<file path="config.mk">
export PLATFORM = ihp-sg13g2
export DESIGN_NAME = bus_source_arbiter
export DESIGN_NICKNAME = d
export VERILOG_FILES = /design/src/rtl/bus_source_arbiter.sv
export SDC_FILE = /design/constraint.sdc
export NUM_CORES = 1
export LEC_CHECK = 0
export ABC_CLOCK_PERIOD_IN_PS = 3800
export BUFFER_PORTS_ARGS = -buffer_cell sg13g2_buf_1
export CORE_MARGIN = 35
export CORE_UTILIZATION = 60
export DETAILED_ROUTE_END_ITERATION = 16
export HOLD_SLACK_MARGIN = 0.06
export PLACE_DENSITY = 0.87
export SYNTH_ARGS = -nofsm -noshare
export SYNTH_HDL_FRONTEND = slang
export SYNTH_SLANG_ARGS = --single-unit
</file>
<file path="constraint.sdc">
create_clock -name clk -period 3.8 [get_ports clk]
set_clock_uncertainty 0.15 [all_clocks]
set_input_delay 0.19 -clock clk [delete_from_list [all_inputs] [get_ports clk]]
set_output_delay 0.19 -clock clk [all_outputs]
set_load 0.005 [all_outputs]
</file>
<file path="src/rtl/bus_source_arbiter.sv">
// Round-robin arbiter for up to 32 bus drive requests. Its registered grant is always zero or one-hot.
// Optional hold limit is compiled in with `define BUS_TIMEOUT_EN.
module bus_source_arbiter #(
   parameter int N        = 32,
   parameter int PTR_W    = 5,
   parameter int MAX_HOLD = 16
) (
   input  logic         clk,
   input  logic         clr,
   input  logic [N-1:0] req,
   output logic [N-1:0] grant,
   output logic         bus_busy,
   output logic         timeout
);

   // state   | meaning
   // IDLE    | no owner, grant is zero, arbitrate on any request
   // GRANTED | owner holds the bus while it keeps requesting
   typedef enum logic {IDLE, GRANTED} state_t;

   state_t           state, state_nxt;
   logic [PTR_W-1:0] owner, owner_nxt;
   logic [PTR_W-1:0] ptr, ptr_nxt;
   logic [N-1:0]     grant_nxt;
   logic             found;
   logic [PTR_W-1:0] win;
   logic [PTR_W-1:0] idx;
   logic             launch;

   if (MAX_HOLD < 1 || MAX_HOLD > 255) begin : g_bad_max_hold
      $error("MAX_HOLD must be in 1..255");
   end

   // Rotating search: ptr is tried first, then ptr+1, wrapping mod N.
   always_comb begin
      found = 1'b0;
      win   = ptr;
      idx   = '0;
      for (int i = 0; i < N; i++) begin
         idx = ptr + PTR_W'(i);
         if (!found && req[idx]) begin
            found = 1'b1;
            win   = idx;
         end
      end
   end

`ifdef BUS_TIMEOUT_EN
   localparam logic [7:0] HOLD_LAST = 8'(MAX_HOLD - 1);

   logic [7:0] hold_cnt, hold_cnt_nxt;
   logic       timeout_q, timeout_nxt;
   logic       expire;

   assign expire  = (state == GRANTED) && req[owner] && (hold_cnt == HOLD_LAST);
   assign timeout = timeout_q;
`else
   assign timeout = 1'b0;
`endif

   always_comb begin
      state_nxt = state;
      owner_nxt = owner;
      ptr_nxt   = ptr;
      grant_nxt = grant;
      launch    = 1'b0;
`ifdef BUS_TIMEOUT_EN
      hold_cnt_nxt = hold_cnt;
      timeout_nxt  = 1'b0;
`endif
      case (state)
         IDLE: begin
            if (found) launch = 1'b1;
            else       grant_nxt = '0;
         end
         GRANTED: begin
            if (req[owner]) begin
`ifdef BUS_TIMEOUT_EN
               if (expire) begin
                  grant_nxt   = '0;
                  state_nxt   = IDLE;
                  timeout_nxt = 1'b1;
               end else begin
                  hold_cnt_nxt = hold_cnt + 8'd1;
               end
`endif
            end else if (found) begin
               launch = 1'b1;
            end else begin
               grant_nxt = '0;
               state_nxt = IDLE;
            end
         end
         default: begin
            grant_nxt = '0;
            state_nxt = IDLE;
         end
      endcase
      if (launch) begin
         grant_nxt = {{(N-1){1'b0}}, 1'b1} << win;
         owner_nxt = win;
         ptr_nxt   = win + PTR_W'(1);
         state_nxt = GRANTED;
`ifdef BUS_TIMEOUT_EN
         hold_cnt_nxt = 8'd0;
`endif
      end
   end

   always_ff @(posedge clk) begin
      if (clr) begin
         state    <= IDLE;
         owner    <= '0;
         ptr      <= '0;
         grant    <= '0;
         bus_busy <= 1'b0;
`ifdef BUS_TIMEOUT_EN
         hold_cnt  <= 8'd0;
         timeout_q <= 1'b0;
`endif
      end else begin
         state    <= state_nxt;
         owner    <= owner_nxt;
         ptr      <= ptr_nxt;
         grant    <= grant_nxt;
         bus_busy <= |grant_nxt;
`ifdef BUS_TIMEOUT_EN
         hold_cnt  <= hold_cnt_nxt;
         timeout_q <= timeout_nxt;
`endif
      end
   end

endmodule

</file>
== Yosys cells after proc, flatten, opt, wreduce, memory -nomap -nowiden ==
Cells that the tools add are included.
Storage, ports and cells
  bits in registers: 44
  output and inout bits: 34
Cells by class
  shift-type cells: 1
  bitwise logic cells: 1
  muxes and demuxes: 139
  $lt $le $gt $ge: 33
  reductions and logical operators: 63
  $add $sub $neg: 32
Operators by type and width (count)
  less-than comparator 5 x 6 -> 1 bit, second input constant: 33
  binary-select mux 1 bit (select 5 bit): 33
  2-to-1 mux 5 bit: 31
  2-to-1 mux 32 bit: 3
  adder 5 bit, second input constant: 16
  2-to-1 mux 1 bit: 70
  case mux 32 bit (2 select lines): 1
  adder 5 x 4 -> 5 bit, second input constant: 8
  OR reduction 32 bit: 1
  << shifter 1 x 5 -> 32 bit, first input constant: 1
  logical AND 1 bit: 31
  logical NOT 1 bit: 31
  adder 5 x 3 -> 5 bit, second input constant: 4
  adder 5 x 1 -> 5 bit, second input constant: 2
  adder 5 x 2 -> 5 bit, second input constant: 2
  case mux 1 bit (2 select lines): 1
  NOT 1 bit: 1

== Longest topological paths before layout ==
Gate-level depths: netlist (run 1).
  word-level depth: 101
  gate-level depth with buffers: 26
  gate-level depth less buffers: 15

== Worst setup path before layout (run 1) ==
No wires, ideal clock.
  path type: register -> register
  from: register ptr[2]
  to: register grant[19]
  clock period less this slack: 3.273 ns
  slack: 0.527 ns
  cell stages (with the launch flop): 26
  arrival time: 3.001 ns
  data required time: 3.527 ns
  setup time: 0.123 ns
  path through: dfrbpq_1 -> buf_16 -> buf_16 -> buf_16 -> and3_1 -> buf_2 -> xnor2_1 -> buf_2 -> mux2_1 -> a221oi_1 -> buf_2 -> nand2_2 -> or4_1 -> buf_2 -> nor4_2 -> nand3_1 -> or2_1 -> and3_1 -> a221oi_1 -> buf_8 -> and2_2 -> buf_8 -> and2_2 -> buf_8 -> a22oi_1 -> nor2_2
On the way
  longest elaborated chain between the ends: 100
  elaborated cells between the ends (all ways): 228
Ends and longest elaborated chain
  from (decl): RTL line 23  | logic [PTR_W-1:0] ptr, ptr_nxt;
  from (signal assigned): RTL line 124  | ptr <= ptr_nxt;
  parallel branches: the longest is 99 deep, another holds adder 5 x 1 -> 5 bit
  2-to-1 mux 32 bit *: RTL line 99  | if (launch) begin
  to (signal assigned): RTL line 125  | grant <= grant_nxt;
  to (decl): RTL line 11  | output logic [N-1:0] grant,
Every way passes the cells marked *. The select of a mux whose other input is x is not followed.
A chain may end at the register's enable or synchronous reset.

== Worst setup path in the final report (run 1) ==
  from: register ptr[1]
  to: register ptr[3]
On the way
  longest elaborated chain between the ends: 99
  elaborated cells between the ends (all ways): 224
Ends and longest elaborated chain
  parallel branches: the longest is 99 deep, another holds adder 5 x 1 -> 5 bit
Several ways; the timed one is not identified. The select of a mux whose other input is x is not followed.

==> results of run 1 <==
==> through the flow <==
| stage | instances | hold slack (ns) | worst slack [ns] |
|---|---|---|---|
| floorplan | 1336 | 0.142 | 0.527 |
| global placement | 1361 | 0.138 | 0.0353 |
| detailed placement | 1361 | 0.173 | -0.0643 |
| CTS | 1377 | 0.182 | 0.000780 |
| global route | 1433 | 0.194 | -0.0845 |
| finish | 1433 | 0.185 | 0.0674 |
==> final timing paths <==
kind	startpoint	to	slack, ns	cells past startpoint
setup / recovery	ptr[1]	ptr[3]	0.07	21
hold / removal	owner[4]	owner[4]	0.18	2
setup reg to reg	ptr[1]	ptr[3]	0.07	21
hold reg to reg	owner[4]	owner[4]	0.18	2
==> cells in the final DEF, fill, tap and decap left out, drive strengths merged, types with 24 or more instances in the layout <==
| cell | n |
|---|---|
| a21o | 24 |
| a21oi | 65 |
| a221oi | 25 |
| a22oi | 79 |
| and2 | 50 |
| buf | 308 |
| dfrbpq | 44 |
| inv | 55 |
| mux2 | 111 |
| mux4 | 82 |
| nand2 | 88 |
| nand3 | 49 |
| nand4 | 24 |
| nor2 | 122 |
| nor3 | 42 |
| nor4 | 30 |
| o21ai | 74 |
| tiehi | 44 |
| xnor2 | 27 |
==> worst min-delay path: cells and delay by family (launching register included) <==
kind             cells  cell delay, ns
DFF                  1            0.19
and+or+nand+nor      2            0.11
==> kinds of logic (layout without fill, tap and decap cells) <==
kind of cell	Yosys count	in the layout	synth area share [%]
AO/OA/AOI/OAI	267	267	15.7
XOR/XNOR	29	29	2.36
buffers and inverters	267	364	15.5
flip-flops	44	44	12.1
multiplexers	193	193	28.8
other	2	45	0.0813
AND/OR/NAND/NOR	491	491	25.5
==> flip-flops by register name, summed over array words and instances (netlist names) <==
| signal | flops |
|---|---|
| owner | 5 |
| state | 1 |
| grant | 32 |
| bus_busy | 1 |
| ptr | 5 |
==> layout make-up <==
type                       count  area share (%)
inverter                      51            1.55
clock inverter                 4           0.118
timing repair buffer         300            13.2
tie                           45            1.77
sequential                    44            11.7
clock buffer                   9            1.15
multi-input combinational    980            70.5
==> per-layer routing <==
layer   share of wire, %  global-route usage (%)  up-vias
Metal1                 -                       -     5004
Metal2                40                    26.1     5432
Metal3                42                    17.3     1324
Metal4                17                    1.61       88
Metal5               1.4                  0.0884        -
==> what timing repair did <==
item | 4_1_cts | 5_1_grt
hold buffers | 1 | 0
setup endpoints to repair | 20 | 41
resized for setup | 5 | 45
pin swaps | 2 | 17
hold endpoints to repair | 2 | 0
setup buffers | 2 | 56
==> impl_metrics.tcl, run 1 <==
set metrics [dict create \
    crit_required_ns 3.69 \
    final_area_um2 18500 \
    cts_buffers 9 \
    clockRootBuffer "buf_8" \
    grt_overflow 0 \
    vias 11800 \
    yosysSeqAreaShare_pct 12.1 \
    seqCellArea_um2 2160 \
    slowest_delay_ns 0.32 \
    syn_area_um2 17900 \
    io_pins 68 \
    grt_max_degree 9 \
    fp.dieArea_um2 58800 \
    ant_nets 0 \
    cts.clk_slew.worst_paths_ns 0.03 \
    avgSynthCellArea_um2 13.8 \
    area_delta_synth_final_pct 3.54 \
    nets 1465 \
    synth_area_leader_cell "mux4_1" \
    slew_headroom_pct 86.3 \
    setup_viol 0 \
    layout_min_cycle_time_ns 3.73 \
    finalCritPeriodShare_pct 98.2 \
    grt_antenna_before_repair 0 \
    endpoint_kind "flip-flop" \
    fillers 1353 \
    core_um2 28700 \
    path_class "reg2reg" \
    wl_mm 53.1 \
    tightest_slew_ns 0.343 \
    dp.final_hpwl_mm 42.2 \
    drc 0 \
    hp-class "reg2reg" \
    dr.pass1.iters 5 \
    tns_ns 0 \
    wire_per_inst_um 37.1 \
    synth_top_area_share_pct 17.5 \
    final_max_slew_viol_count 0 \
    cpMostUsedCell "buf_2" \
    grtUsageTotal_pct 11.0 \
    drt_iter0_drc 1826 \
    cts_tree "built" \
    antenna_cells 0 \
    drv_fanout 0 \
    outcome "complete, no violations" \
    max_cap_violations 0 \
    finalHoldViolCount 0 \
    gp_congestion 0.630 \
    die_width_um 242 \
    crit_slowest_cell "mux4_1" \
    clockBufferDepth 2 \
    multi_input_area_um2 13000 \
    wl_metal3_mm 22.5 \
    critPathBufInv 7 \
    synth_flop_cell "dfrbpq_1" \
    rows 44 \
    critPathTopFamily "simple AND/OR/NAND/NOR gates" \
    io_buffers 66 \
    yosys_register_bits 44 \
    viasPerCell 8.27 \
    yosysMostFrequentCell "mux2_1" \
    final_util_pct 64.5 \
    yosysWarnings 1 \
    well_tap_count 0 \
    cts.sinks 44 \
    htree_num_levels 3 \
    postPlaceCellArea_um2 17600 \
    route.metal4.wl_mm 8.81 \
    critPathMaxFanout 8 \
    wl_metal2_mm 21.1 \
    start_util_pct 62.3 \
    grt_pass1_vias 10300 \
    synth_cell_types 44 \
    synth_area_leaders "mux4_1 (18%), dfrbpq_1 (12%), mux2_1 (11%)" \
    synth.cells.most_frequent "mux2_1 (110), nor2_1 (101), buf_1 (97)" \
    crit_chain "buf_8, buf_2, mux4_1, buf_1, o21ai_1, mux4_1, and4_2, nand3b_1, buf_2, nor3_1, buf_2, nand3_1, a22oi_1, and3_1, a221oi_1, buf_2, buf_1, nor3_2, and2_1, o21ai_1, a21oi_1" \
    worstPathArrival_ns 3.62 \
    grt_pass1_wl_mm 75.1 \
    die_h_um 242 \
    drive_gt1_share_pct 10.3 \
    insertion_delay_ns 0.17 \
    fmax_ghz 0.268 \
    startpoint_type "flip-flop" \
    syn_inst 1293 \
]
Power of run 1 is not shown: default switching activity piles up to over one toggle a cycle in this logic, so the estimate is an artifact.
==> run 2: changes to the inputs <==
Settings changed: BUFFER_PORTS_ARGS -buffer_cell sg13g2_buf_1 to unset, DONT_BUFFER_PORTS set to 1, PLACE_DENSITY 0.87 to 0.84.
==> run 2 against run 1 <==
Effect of this change:
- worst hold slack got worse by 0.018 ns
- fmax shrank 0.71%
- critical endpoint unchanged
- via count shrank 0.79%
==> impl_metrics.tcl, run 2 (synthesis gave the netlist of run 1 again) <==
set metrics [dict create \
    outcome "complete, no violations" \
    cts_buffers 9 \
    tightest_slew_ns 0.510 \
    reg2reg_from "ptr[2]" \
    worstPathArrival_ns 3.66 \
    clockBufferDepth 2 \
    mostFrequentLayoutCells "buf_1 (206), mux2_1 (104), nor2_1 (100)" \
    vias 11800 \
    drc 0 \
    ant_nets 0 \
    finalHoldViolCount 0 \
    gp_congestion 0.682 \
    io_buffers 0 \
    hold_ws_ns 0.167 \
    drive_gt1_share_pct 10.6 \
    dp.cells 1304 \
    endpoint_kind "flip-flop" \
    top_regs "grant x32, owner x5, ptr x5" \
    drv_fanout 0 \
    layout_min_cycle_time_ns 3.76 \
    well_tap_count 0 \
    area_delta_synth_final_pct 2.54 \
    max_cap_violations 0 \
    grt_pass1_wl_mm 75.1 \
    path_class "reg2reg" \
    final_max_slew_viol_count 0 \
    tns_ns 0 \
    cts_tree "built" \
    start_util_pct 62.3 \
    die_width_um 242 \
    crit_path_end "ptr[3]" \
    startpoint_type "flip-flop" \
    die_h_um 242 \
    final_util_pct 63.9 \
    cts.sinks 44 \
    rrSetupSlack_ns 0.04 \
    worst_r2r_path_depth 20 \
    layout.cells.non_filler 1400 \
    final_common_cell "buf_1" \
    fp.dieArea_um2 58800 \
    setup_viol 0 \
    insertion_delay_ns 0.17 \
    slew_headroom_pct 79.7 \
    htree_num_levels 3 \
    finalCritPeriodShare_pct 98.9 \
    clockRootBuffer "buf_8" \
    wire_per_inst_um 38.1 \
    grt_max_degree 45 \
    cts.clk_slew.worst_paths_ns 0.03 \
    core_um2 28700 \
    grt_antenna_before_repair 0 \
    fmax_ghz 0.266 \
    drt_iter0_drc 1538 \
    grt_overflow 0 \
    rows 44 \
    r2r_end "ptr[3]" \
    viasPerCell 8.40 \
    crit_required_ns 3.70 \
    nets 1432 \
    critPathMaxFanout 8 \
    regMostFlops "grant" \
    startpoint "ptr[2]" \
    grtUsageTotal_pct 11.0 \
    io_pins 68 \
    dr.pass1.iters 5 \
    grt_pass1_vias 10300 \
    largest_reg_flops 32 \
    wl_mm 53.4 \
    dp.final_hpwl_mm 41.9 \
    hp-class "reg2reg" \
    antenna_cells 0 \
]
-- run 2: metrics by stage --
step | setup WS (ns) | cell area (µm²)
2_1_floorplan | 0.527 | 18200
3_3_place_gp | -0.0343 | 17200
3_5_place_dp | -0.260 | 17200
4_1_cts | 0.00503 | 17600
5_1_grt | -0.0756 | 18300
6_report | 0.0407 | 18300
-- run 2: routing by layer --
metal / vias up / global-route usage, % / wire [µm]
Metal5: - / 0 / 1010
Metal2: 5364 / 25.4 / 21100
Metal4: 143 / 1.94 / 8670
Metal3: 1305 / 17.8 / 22600
Metal1: 4942 / - / -
-- run 2: layout make-up --
class,count,area [µm²]
clock buffer,9,212
clock inverter,4,21.8
fill,1422,10400
inverter,51,287
multi-input combinational,980,13100
sequential,44,2160
tie,45,327
timing repair buffer,267,2240
-- run 2: worst max-delay path: stages, from the launching register on --
cell and delay, ns:
dfrbpq_1 0.26, buf_8 0.13, buf_1 0.20, nand3_1 0.23, xnor2_1 0.24, mux4_1 0.34, nand3b_1 0.16, nor4_2 0.21
nand3_1 0.19, nor4_2 0.21, buf_2 0.13, nand2_1 0.07, mux4_1 0.20, and3_1 0.09, a221oi_1 0.25, buf_8 0.15
buf_2 0.10, nor3_2 0.06, and2_1 0.10, o21ai_1 0.10, a21oi_1 0.07
-- run 2: repair_timing --
action,4_1_cts,5_1_grt
hold buffers,1,0
pin swaps,5,35
setup buffers,13,62
setup endpoints to repair,39,42
hold endpoints to repair,44,0
gates resized for setup,12,40
-- run 2: worst min path at each step --
stage                   from  endpoint  slack, ns  cells past startpoint
finish              owner[4]  owner[4]       0.17                      2
global route        owner[4]  owner[4]       0.19                      2
CTS                 owner[4]  owner[4]       0.17                      2
detailed placement       clr  bus_busy       0.12                      1
global placement         clr    ptr[3]       0.12                      1
floorplan           owner[4]  owner[4]       0.14                      2
Power of run 2 is left out for the same reason.
